<file path="config.mk">
export PLATFORM = asap7
export DESIGN_NAME = bcd_to_bin_seq
export DESIGN_NICKNAME = d
export VERILOG_FILES = /design/src/rtl/bcd_pkg.sv /design/src/rtl/bcd_mac10.sv /design/src/rtl/bcd_to_bin_seq.sv
export SDC_FILE = /design/constraint.sdc
export NUM_CORES = 1
export LEC_CHECK = 0
export BUFFER_PORTS_ARGS = -buffer_cell BUFx4_ASAP7_75t_R
export CAP_MARGIN = 10
export CORE_MARGIN = 1.2
export CORE_UTILIZATION = 60
export CORNER = WC
export DETAILED_ROUTE_END_ITERATION = 8
export GPL_TIMING_DRIVEN = 0
export MAX_ROUTING_LAYER = M5
export PLACE_DENSITY = 0.89
export REMOVE_ABC_BUFFERS = 1
export SKIP_CTS_REPAIR_TIMING = 1
export SYNTH_ARGS = -nofsm -noshare
export SYNTH_HDL_FRONTEND = slang
export SYNTH_SLANG_ARGS = --single-unit
</file>
<file path="constraint.sdc">
# times in ps, capacitances in fF
create_clock -name clk -period 880 [get_ports clk]
set_input_delay 0 -clock clk [delete_from_list [all_inputs] [get_ports clk]]
set_output_delay 0 -clock clk [all_outputs]
set_load 1 [all_outputs]
</file>
<file path="src/rtl/bcd_pkg.sv">
// Shared definitions for the sequential BCD-to-binary converter:
// FSM state encoding, digit width and the output-width sizing function.
package bcd_pkg;

    localparam int DIGIT_W = 4;

    typedef enum logic [1:0] {
        IDLE,
        CONV,
        DONE
    } state_e;

    // Smallest width able to hold 10^digits - 1, i.e. ceil(log2(10^digits)).
    function automatic int bcdBinWidth(input int digits);
        longint unsigned lim;
        int              w;
        lim = 1;
        for (int i = 0; i < digits; i++) begin
            lim = lim * 10;
        end
        w = 0;
        while ((64'd1 << w) < lim) begin
            w++;
        end
        return w;
    endfunction

endpackage

</file>
<file path="src/rtl/bcd_mac10.sv">
// Combinational fold step: result = acc*10 + digit, truncated to OUT_W,
// plus a flag for a digit above 9.
// Optional feature macro: BCD_DIGIT_CHECK_EN (enables the digit>9 comparator;
// without it the flag is tied low and out-of-range digits fold as-is).
module bcd_mac10
    import bcd_pkg::*;
#(
    parameter int OUT_W = 14
) (
    input  logic [OUT_W-1:0]   acc,
    input  logic [DIGIT_W-1:0] digit,
    output logic [OUT_W-1:0]   result,
    output logic               digit_err
);

    // Four guard bits hold acc*10 before truncation back to OUT_W.
    logic [OUT_W+3:0] acc_ext;
    logic [OUT_W+3:0] dig_ext;

    // Multiply by ten as (acc<<3)+(acc<<1), then add the incoming digit.
    always_comb begin
        acc_ext = {4'b0000, acc};
        dig_ext = (OUT_W + 4)'(digit);
        result  = OUT_W'((acc_ext << 3) + (acc_ext << 1) + dig_ext);
    end

`ifdef BCD_DIGIT_CHECK_EN
    assign digit_err = (digit > 4'd9);
`else
    assign digit_err = 1'b0;
`endif

endmodule

</file>
<file path="src/rtl/bcd_to_bin_seq.sv">
// Sequential multi-digit BCD-to-binary converter. Folds one BCD digit per
// clock (most significant first) with valid/ready handshakes on both sides.
// Optional feature macro: BCD_DIGIT_CHECK_EN (digit>9 detection; a flagged
// word reports errOut=1 with binOut forced to 0).
module bcd_to_bin_seq
    import bcd_pkg::*;
#(
    parameter int DIGITS = 4,
    parameter int OUT_W  = 14
) (
    input  logic                    clk,
    input  logic                    rstN,
    input  logic [DIGIT_W*DIGITS-1:0] bcdIn,
    input  logic                    inValid,
    output logic                    inReady,
    output logic [OUT_W-1:0]        binOut,
    output logic                    outValid,
    input  logic                    outReady,
    output logic                    errOut
);

    localparam int IN_W  = DIGIT_W * DIGITS;
    localparam int CNT_W = 4;

    if (DIGITS < 1 || DIGITS > 9) begin : g_bad_digits
        $error("bcd_to_bin_seq: DIGITS must be in 1..9");
    end
    if (OUT_W < bcdBinWidth(DIGITS)) begin : g_bad_out_w
        $error("bcd_to_bin_seq: OUT_W too narrow for DIGITS");
    end

    state_e             state_q, state_d;
    logic [IN_W-1:0]    sreg_q,  sreg_d;
    logic [OUT_W-1:0]   acc_q,   acc_d;
    logic [OUT_W-1:0]   bin_q,   bin_d;
    logic [CNT_W-1:0]   cnt_q,   cnt_d;
    logic               err_q,   err_d;

    logic [DIGIT_W-1:0] top_digit;
    logic [OUT_W-1:0]   mac_result;
    logic               digit_err;

    // The digit being folded is always the top nibble of the shift register.
    assign top_digit = sreg_q[IN_W-1 -: DIGIT_W];

    bcd_mac10 #(
        .OUT_W (OUT_W)
    ) u_mac10 (
        .acc       (acc_q),
        .digit     (top_digit),
        .result    (mac_result),
        .digit_err (digit_err)
    );

    // Next-state and datapath updates for the IDLE -> CONV -> DONE sequence.
    always_comb begin
        state_d = state_q;
        sreg_d  = sreg_q;
        acc_d   = acc_q;
        bin_d   = bin_q;
        cnt_d   = cnt_q;
        err_d   = err_q;
        unique case (state_q)
            IDLE: begin
                if (inValid) begin
                    sreg_d  = bcdIn;
                    acc_d   = '0;
                    cnt_d   = CNT_W'(DIGITS - 1);
                    err_d   = 1'b0;
                    state_d = CONV;
                end
            end
            CONV: begin
                acc_d  = mac_result;
                sreg_d = sreg_q << DIGIT_W;
                cnt_d  = cnt_q - CNT_W'(1);
                err_d  = err_q | digit_err;
                if (cnt_q == '0) begin
                    // A flagged word never exposes its partial arithmetic.
                    bin_d   = (err_q | digit_err) ? '0 : mac_result;
                    cnt_d   = '0;
                    state_d = DONE;
                end
            end
            DONE: begin
                if (outReady) begin
                    state_d = IDLE;
                end
            end
            default: state_d = IDLE;
        endcase
    end

    // State and datapath registers; reset aborts any word in flight.
    always_ff @(posedge clk or negedge rstN) begin
        if (!rstN) begin
            state_q <= IDLE;
            sreg_q  <= '0;
            acc_q   <= '0;
            bin_q   <= '0;
            cnt_q   <= '0;
            err_q   <= 1'b0;
        end else begin
            state_q <= state_d;
            sreg_q  <= sreg_d;
            acc_q   <= acc_d;
            bin_q   <= bin_d;
            cnt_q   <= cnt_d;
            err_q   <= err_d;
        end
    end

    assign inReady  = (state_q == IDLE);
    assign outValid = (state_q == DONE);
    assign binOut   = bin_q;
    assign errOut   = outValid & err_q;

endmodule

</file>
# == Word-level counts from Yosys, hierarchy flattened ==
# Index checks and enable logic that the tools add are counted.
# word_totals
latch_bits,0
output_inout_bits,17
ramBits,0
wordCells,30
n_memories,0
romBits,0
ff_bits,49
# op_classes
add_sub_neg,3
muxes,11
mul,0
n_shift,0
eq_ne,5
magnitude_cmp,0
n_bitwise,0
div,0
reduce_logical,6
# op_table
op,count
one-hot mux 16 bit (2 select lines),1
one-hot mux 13 bit (2 select lines),1
two-way mux 16 bit,1
adder 14 bit,1
adder 14 x 4 -> 14 bit,1
two-way mux 13 bit,1
two-way mux 4 bit,2
one-hot mux 4 bit (2 select lines),1
two-way mux 2 bit,3
one-hot mux 2 bit (3 select lines),1
zero test 4 bit,1
!= test 2 bit (second input constant),2
AND reduction 2 bit,2
subtractor 4 x 1 -> 4 bit (second input constant),1
AND reduction 3 bit,1
== test 2 x 1 -> 1 bit (second input constant),1
== test 2 bit (second input constant),1
zero test 2 bit,1
!= test 2 x 1 -> 1 bit (second input constant),1
nonzero test 2 bit,1

# == Depth between registers and ports, before layout ==
# Gate-level depths: netlist (run 1).
# depth
word_depth,3
mapped_depth,11
mapped_depth_nobuf,10

# == Cells and area by module ==
# From an unflattened synthesis (run 1), not the netlist that was laid out.
# unflattened
hier_cells,406
area_unflattened_um2,52.080
# modules_own_cells
mod,area_each_um2,cells_each,n_inst
bcd_to_bin_seq,35.969,251,1
bcd_mac10,16.111,155,1

# == Worst setup path after synthesis (run 1) ==
# No wires, ideal clock.
# synth_path
kind,register to register
start,register acc_q[0]
end,register acc_q[12]
required_time_ps,838.9
synth_period_minus_slack_ps,644.1
setup_ps,41.1
setup_slack_ps,235.9
arrival_time_ps,603.0
stages_incl_launch_ff,10
cell_sequence,DFFASRHQNx1 > FAx1 > FAx1 > OA21x2 > OA21x2 > OA22x2 > OA211x2 > OA211x2 > XOR2x2 > OAI22x1
# synth_via
elab_chain_len,3
# synth_rtl
element,line,text
"start, declared",bcd_to_bin_seq.sv:34,"logic [OUT_W-1:0] acc_q, acc_d;"
"start signal, assigned",bcd_to_bin_seq.sv:99,acc_q <= '0;
"start signal, assigned",bcd_to_bin_seq.sv:106,acc_q <= acc_d;
adder 14 bit,bcd_mac10.sv:24,result = OUT_W'((acc_ext << 3) + (acc_ext << 1) + dig_ext);
adder 14 x 4 -> 14 bit,bcd_mac10.sv:24,
one-hot mux 13 bit (2 select lines),bcd_to_bin_seq.sv:63,unique case (state_q)
# No other way between the ends.
# A chain may end at the register's enable or synchronous reset.

# == Worst setup path after layout (run 1) ==
# layout_path
start,register acc_q[2]
end,register acc_q[12]
# The elaborated chain is that of the path after synthesis.

==> reports/results.ini, run 1 <==
[outcome]
status=finished clean

[cells_and_area]
antennaDiodeCount=0
final_area_um2=56.4
layout.nets=458
drive_above_1_share_pct=38.1
synthToLayoutAreaGrowth_pct=21.2
instances_no_fill=500

[timing]
slew_violations=0
final_hold_viol_count=0
max_slew_margin_pct=9.00
fin_crit_sh_pct=89.2
setup_violations=0
rsz0062_at_grt=no
hold-worst-slack_ps=4.65
worst_slew_pin_slew_ps=291
fmax_mhz=1270
fin_setup_tns_ps=0
period_needed_ps=785
skew_ps=10.8

[routing]
wl_um=859
ant_nets=0
vias_per_cell=6.63
num_vias=3315
drc=0
wl_m4_um=89
wl_per_cell_um=1.72
m3_length_um=467
first_iter_violations=92
first_pass_iters=4
m2_length_um=276

[worst_setup_path]
cp_max_fo=10
cp-start-kind=register
cp_data_required_time_ps=930
critPathTopFamily=compound AO/OA/AOI/OAI gates
critPathKind=reg -> reg
critical_path_cell_count=9
worstPathArrival_ps=835
path_buf_inv=0
reg2regPathDepth=9
crit_start=acc_q[2]$_DFFE_PN0P_
cp_cell_sequence=FAx1, FAx1, OA21x2, OA21x2, OA22x2, OA211x2, OA211x2, XOR2x2, OAI22x1
rrSetupSlack_ps=95
r2r_end=acc_q[12]$_DFFE_PN0P_
endpoint_kind=register
regToRegStartpoint=acc_q[2]$_DFFE_PN0P_
cp_slowest_stage_delay_ps=173
critPathSlowestCell=DFFASRHQNx1

[synthesis]
yosysMostFrequentCell=DFFASRHQNx1
ys_ff_latch=49
synth_flop_cell=DFFASRHQNx1
netlist_instances=328
yosysSeqAreaShare_pct=39.9
yosysUniqueCellTypes=35
synth_common_cells=DFFASRHQNx1, INVx1, NAND2x1, BUFx2, AOI21x1
ys_async_sr_fraction_pct=100
syn_area_um2=46.5
syn_area_per_cell_um2=0.142
synth_top_area_share_pct=39.9
netlist_top_cells_area=DFFASRHQNx1, XNOR2x2, NAND2x1, AOI21x1, BUFx2
yosysTopAreaCell=DFFASRHQNx1
ys_warn_count=1

[placement]
dp.cells=450
port_buffers=35
dp_hpwl_um=590
gp_congestion=0.604
dpl_cell_area_um2=52.4

[clock_tree]
insertion_delay_ps=86
cts_buffer_depth=2
cts_tree=built
path_clk_slew_ps=69
cts_root_buf=BUFx2
numCtsBuffers=5
cts.htree.levels=2
cts.sinks=49

[hold_path]
hold_end=sreg_q[15]$_DFFE_PN0P_
whs_path_depth=5
hold_path.class=in -> reg
hold_start=bcdIn[15]

[flow_run]
drv_cap=0

[global_route]
grt_pass1_vias=3019
grt_pass1_wl_um=1370
track_usage_pct=10.7
overflow=0
grt_max_degree=50

[die]
io_pins=37
chipHeight_um=11.2
core_area_um2=75.6
dieArea_um2=126
rows=32
fp.dieW_um=11.2
start_util_pct=61.6

[flip-flops by register name (all words and copies together), names as in the netlist]
signal / count
cnt_q: 4
sreg_q: 16
state_q: 2
binOut: 14
acc_q: 13
[layer usage]
| metal | part of all wire, % | global-route usage, % |
|---|---|---|
| M2 | 32 | 18.3 |
| M3 | 54 | 17.8 |
| M4 | 10 | 1.52 |
| M5 | 3.0 | 2.21 |
| M6 | 0 | - |
| M7 | 0 | - |
[tightest hold or removal path, stage by stage]
cell and delay, ps:
BUFx2 23, BUFx4 38, NAND2x1 18, OA211x2 34, AOI21x1 12
[cells in the final DEF (no fill, tap or decap), drive strengths merged]
master and n:
XNOR2 21, AO32 8, AOI211 3, AO21 14, OAI22 11, XOR2 8, OR4 1, FA 3
DFFASRHQN 49, TIEHI 49, OR3 10, OAI21 3, OR2 6, AND3 7, OA22 1, AOI21 17
AO221 2, OA211 15, BUF 88, OA222 1, AND4 2, INV 41, MAJ 5, AND2 13
AO22 3, OA21 12, NAND2 26, NOR2 16, TIELO 1
[final cells by class]
type,instances,area (um2)
Clock buffer,7,0.744
Clock inverter,1,0.102
Fill cell,332,19.2
Inverter,40,1.76
Multi-Input combinational cell,208,23.8
Sequential cell,49,18.6
Tap cell,64,1.87
Tie cell,50,2.19
Timing Repair Buffer,81,7.32
[metrics by stage]
stage | worst slack (ps) | util [%]
after floorplan | 177 | -
after global placement | 129 | 68.5
after detailed placement | 127 | 69.3
after CTS | 110 | 70.4
after global routing | 78.2 | 74.6
final | 94.9 | 74.6
[worst max-delay path by stage]
| stage | end | slack (ps) |
|---|---|---|
| after floorplan | acc_q[12]$_DFFE_PN0P_ | 177 |
| after global placement | acc_q[12]$_DFFE_PN0P_ | 129 |
| after detailed placement | acc_q[12]$_DFFE_PN0P_ | 127 |
| after CTS | acc_q[12]$_DFFE_PN0P_ | 110 |
| after global routing | acc_q[12]$_DFFE_PN0P_ | 78 |
| final | acc_q[12]$_DFFE_PN0P_ | 95 |
[cell families (layout without fill, tap and decap cells)]
| kind of cell | count (synthesis) | in the layout | share of synthesized area [%] |
|---|---|---|---|
| and+or+nand+nor | 81 | 81 | 15.4 |
| buffers and inverters | 69 | 129 | 8.71 |
| adders and majority gates | 8 | 8 | 2.73 |
| AOI/OAI and AO/OA | 90 | 90 | 22.8 |
| xor gates and xnor gates | 29 | 29 | 10.2 |
| DFF | 49 | 49 | 39.9 |
| other | 2 | 50 | 0.188 |
Power of run 1 is not shown: default switching activity piles up to over one toggle a cycle in this logic, so the estimate is an artifact.
==> run 2, diff against run 1 <==
Settings changed: ABC_AREA set to 1, CORE_UTILIZATION 60 to 59, PLACE_DENSITY 0.89 to 0.87.
==> run 2 against run 1 <==
- first-iteration DRC count fell by 18%
- count of clock-buffer cells in the layout decreased by 1
- global-route usage fell by 0.54 points
- die area shrank 0.39%
- non-clock buffer count is 11 higher
- register-to-register slack better by 120 ps
- sequential share of layout area fell by 0.060 points
- synthesized cell count fell by 0.61%
==> reports/results.ini, run 2 <==
[outcome]
status=finished clean

[timing]
rsz0062_at_grt=no
fin_setup_tns_ps=0
final_hold_viol_count=0
fin_crit_sh_pct=75.9
worst_slew_pin_slew_ps=252
setup_slack_ps=212
skew_ps=10.8
max_slew_margin_pct=21.3
slew_violations=0
period_needed_ps=668
fmax_mhz=1500
setup_violations=0

[routing]
vias_per_cell=6.18
ant_nets=0
drc=0
first_pass_iters=2
num_vias=3159
wl_um=837
first_iter_violations=75
wl_per_cell_um=1.64

[pwr]
fin_total_pwr_mw=0.414
cellPowerDensity_nw_per_um2=7340
peakVddDrop_uv=2070
p_leak_nw=537

[worst_setup_path]
worstPathArrival_ps=726
critPathSlowestCell=FAx1
cp-start-kind=register
rrSetupSlack_ps=212
cp_cell_sequence=NOR2x1, FAx1, OAI22x1, NOR2x1, AOI21x1, XOR2x2, NAND2x1, OA21x2
cp_max_fo=5
reg2regPathDepth=8
cp_slowest_stage_delay_ps=210
cp_data_required_time_ps=939
crit_top_cell=NOR2x1
critPathTopFamily=adder cells
r2r_end=binOut[9]$_DFFE_PN0P_
regToRegStartpoint=acc_q[6]$_DFFE_PN0P_
path_buf_inv=0
critPathKind=reg -> reg
endpoint_kind=register

[global_route]
overflow=0
grt_max_degree=50
track_usage_pct=10.2
grt_pass1_vias=2800
grt_pass1_wl_um=1280

[cells_and_area]
antennaDiodeCount=0
seqCellArea_um2=18.6
final_area_um2=56.5
layout_commonest_cell=BUFx2
layout.nets=472
fillCellCount=313
layout_common_cells=BUFx2, DFFASRHQNx1, TIEHIx1
drive_above_1_share_pct=35.0
multi_input_area_um2=22.6
largest_register_ffs=16
instances_no_fill=511
top_register=sreg_q
synthToLayoutAreaGrowth_pct=24.1

[synthesis]
netlist_top_cells_area=DFFASRHQNx1, NOR2x1, XOR2x2, AO21x1, AOI21x1
netlist_instances=326
syn_area_um2=45.5
ys_warn_count=1
yosysTopAreaCell=DFFASRHQNx1
ys_async_sr_fraction_pct=100
yosysUniqueCellTypes=33
yosysSeqAreaShare_pct=40.8
synth_top_area_share_pct=40.8
yosysMostFrequentCell=DFFASRHQNx1
ys_ff_latch=49
synth_flop_cell=DFFASRHQNx1
syn_area_per_cell_um2=0.140
synth_common_cells=DFFASRHQNx1, INVx1, NOR2x1, AO21x1, XOR2x2

[clock_tree]
cts_buffer_depth=2
cts.htree.levels=2
numCtsBuffers=5
cts_root_buf=BUFx2
cts_tree=built
insertion_delay_ps=87
cts.sinks=49
path_clk_slew_ps=67

[placement]
dp.cells=454
gp_congestion=0.624
port_buffers=35
dp_hpwl_um=588
dpl_cell_area_um2=52.1
pre_cts_slack_ps=223

[flow_run]
drv_cap=0

[die]
rows=31
chipHeight_um=11.2
dieArea_um2=125
core_area_um2=72.8
fp.dieW_um=11.2
io_pins=37
start_util_pct=62.6

[hold_path]
hold_path.class=in -> async

[run 2: cells by family after synthesis]
logic type | Yosys count | share of synthesized area, %
AO/OA/AOI/OAI | 87 | 21.0
AND/OR/NAND/NOR | 81 | 16.6
adder cells (fa/ha/maj) | 3 | 1.35
XOR/XNOR | 30 | 10.7
other | 2 | 0.192
buffers and inverters | 74 | 9.39
flip-flops | 49 | 40.8
[run 2: cell type report]
cell class                      instances  area share [%]
Inverter                               50            4.00
Timing Repair Buffer                   92            14.9
Multi-Input combinational cell        201            40.0
Sequential cell                        49            32.9
Tap cell                               62            3.20
Tie cell                               50            3.87
Clock inverter                          1           0.155
Clock buffer                            6           0.955
[run 2: layer usage]
metal	vias up	routed length, um	global-route usage [%]
M7	-	0	-
M6	0	0	-
M5	0	25	2.37
M4	20	79	2.39
M3	186	457	16.1
M2	1746	274	17.3
M1	1207	-	-
[run 2: worst max-delay path by stage]
| stage | cells after the start | to | from |
|---|---|---|---|
| after floorplan | 8 | binOut[9]$_DFFE_PN0P_ | acc_q[6]$_DFFE_PN0P_ |
| after global placement | 5 | cnt_q[1]$_DFFE_PN0P_ | state_q[1]$_DFFE_PN0P_ |
| after detailed placement | 8 | binOut[9]$_DFFE_PN0P_ | acc_q[6]$_DFFE_PN0P_ |
| after CTS | 8 | binOut[9]$_DFFE_PN0P_ | acc_q[6]$_DFFE_PN0P_ |
| after global routing | 8 | binOut[9]$_DFFE_PN0P_ | acc_q[6]$_DFFE_PN0P_ |
| final | 8 | binOut[9]$_DFFE_PN0P_ | acc_q[6]$_DFFE_PN0P_ |
[run 2: worst reg2reg max path: stages (launching register included)]
cell and delay, ps:
DFFASRHQNx1 143, NOR2x1 45, FAx1 210, OAI22x1 74, NOR2x1 36, AOI21x1 32
XOR2x2 51, NAND2x1 17, OA21x2 32
[run 2: power breakdown]
group	leakage, nW	internal [mW]	switching (mW)
Combinational	414	0.139	0.140
Sequential	114	0.0863	0.0243
Clock	9.43	0.00808	0.0162
[run 2: per-stage QoR]
stage	hold WS [ps]	util, %
floorplan	-28.2	-
global placement	45.9	70.0
detailed placement	46.0	71.6
CTS	-62.6	72.5
global route	2.93	77.6
finish	6.28	77.6
No activity file was read; power rests on OpenSTA's default activity.
==> run 3, diff against run 2 <==
Settings changed: CORE_UTILIZATION 59 to 54, PLACE_DENSITY 0.87 to 0.85.
Clock period 880 ps to 605 ps, I/O delays scaled along.
==> run 3 against run 2 <==
- sequential share of layout area is 0.27 points lower
- cell count is 1.6% higher
- critical path type unchanged
- hold slack worse by 1.3 ps
- clock skew is 0.22 ps lower
- largest power group unchanged
- worst setup slack worse by 190 ps
- combinational power is 47% higher
- sequential cell count stayed put
- critical path depth is 2 higher
- largest cell class unchanged
==> reports/results.ini, run 3 (synthesis results as in run 2) <==
[placement]
dp_hpwl_um=570
dpl_cell_area_um2=52.0
dp.cells=457
port_buffers=35
gp_congestion=0.596

[clock_tree]
cts.htree.levels=2
numCtsBuffers=5
cts_root_buf=BUFx2
cts.sinks=49
cts_tree=built
cts_buffer_depth=2
insertion_delay_ps=88
path_clk_slew_ps=73

[worst_setup_path]
critPathKind=reg -> reg
worstPathArrival_ps=633
critPathTopFamily=adder cells
critPathSlowestCell=DFFASRHQNx1
endpoint_kind=register
cp_data_required_time_ps=659
cp-start-kind=register
cp_cell_sequence=FAx1, BUFx3, FAx1, INVx1, NAND3x1, AOI21x1, AOI21x1, OAI21x1, XOR2x2, OAI21x1
path_buf_inv=2
cp_max_fo=4
cp_slowest_stage_delay_ps=135

[global_route]
grt_pass1_vias=2833
grt_pass1_wl_um=1260
overflow=0
grt_max_degree=50
track_usage_pct=9.17

[cells_and_area]
layout_common_cells=BUFx2, DFFASRHQNx1, TIEHIx1
layout.nets=475
instances_no_fill=519
fin_util_pct=70.0
top_register=sreg_q
layout_commonest_cell=BUFx2
synthToLayoutAreaGrowth_pct=25.1
largest_register_ffs=16
final_area_um2=56.9
drive_above_1_share_pct=35.3
antennaDiodeCount=0

[flow_run]
drv_cap=0

[die]
fp.dieW_um=11.6
chipHeight_um=11.6
rows=33
start_util_pct=56.0
io_pins=37
dieArea_um2=134
core_area_um2=81.3

[timing]
fin_crit_sh_pct=95.8
skew_ps=10.6
fmax_mhz=1720
fin_setup_tns_ps=0
period_needed_ps=580
final_hold_viol_count=0
max_slew_margin_pct=43.3
rsz0062_at_grt=no
setup_violations=0
worst_slew_pin_slew_ps=181
slew_violations=0

[routing]
wl_per_cell_um=1.59
wl_m4_um=65
first_iter_violations=58
wl_um=825
ant_nets=0
num_vias=3092
vias_per_cell=5.96
drc=0
m3_length_um=466
m2_length_um=275
first_pass_iters=3

[pwr]
fin_total_pwr_mw=0.610
peakVddDrop_uv=4000
cellPowerDensity_nw_per_um2=10700
p_leak_nw=543

[outcome]
status=finished clean

[hold_path]
hold_path.class=in -> async

==> run 3: cell count changes in the layout (fill, tap and decap cells not counted), sizes merged <==
cell  before  now
BUF       98  101
INV       51   52
==> run 3: power breakdown <==
part / switching (mW) / total [mW] / internal, mW / leakage (nW)
registers: 0.0349 / 0.161 / 0.126 / 114
clock network: 0.0250 / 0.0384 / 0.0134 / 11.1
logic: 0.203 / 0.411 / 0.208 / 418
total: 0.263 / 0.610 / 0.347 / 543
==> run 3: worst register-to-register path, delay by kind of cell (launching register included) <==
| family | cells | stage delay [ps] |
|---|---|---|
| adders and majority gates | 2 | 158 |
| DFF | 1 | 135 |
| AOI/OAI and AO/OA | 4 | 102 |
| buffers and inverters | 2 | 73 |
| xor gates and xnor gates | 1 | 48 |
| and+or+nand+nor | 1 | 29 |
==> run 3: stage by stage <==
stage / hold WS (ps) / setup slack, ps
2_1_floorplan: -28.2 / -18.4
3_3_place_gp: 47.2 / -74.3
3_5_place_dp: 47.7 / -44.6
4_1_cts: -61.5 / -57.1
5_1_grt: 4.79 / 3.68
6_report: 4.99 / 25.2
==> run 3: final timing paths <==
path	startpoint	end	slack [ps]	cells after the start
max	acc_q[0]$_DFFE_PN0P_	acc_q[12]$_DFFE_PN0P_	25	10
min	rstN	acc_q[10]$_DFFE_PN0P_	5	5
max reg2reg	acc_q[0]$_DFFE_PN0P_	acc_q[12]$_DFFE_PN0P_	25	10
min reg2reg	sreg_q[12]$_DFFE_PN0P_	acc_q[0]$_DFFE_PN0P_	83	1
max in group asynchronous	rstN	binOut[11]$_DFFE_PN0P_	541	5
min in group clk	outReady	state_q[1]$_DFFE_PN0P_	15	6
==> run 3: routing by layer <==
metal / GRT usage, % / vias up / part of all wire [%]
M4: 2.37 / 18 / 7.9
M5: 1.77 / 0 / 2.1
M2: 14.8 / 1717 / 33
M3: 15.2 / 147 / 56
M6: - / 0 / 0
M7: - / - / 0
M1: - / 1210 / -
==> run 3: area by class of cell <==
cell class | count | area (um2)
tie cells | 50 | 2.19
repair buffers | 95 | 8.70
flip-flops and latches | 49 | 18.6
multi-input cells | 201 | 22.6
clock buffers | 6 | 0.569
well taps | 66 | 1.92
fillers | 404 | 24.4
inverters | 50 | 2.25
clock inverters | 2 | 0.146
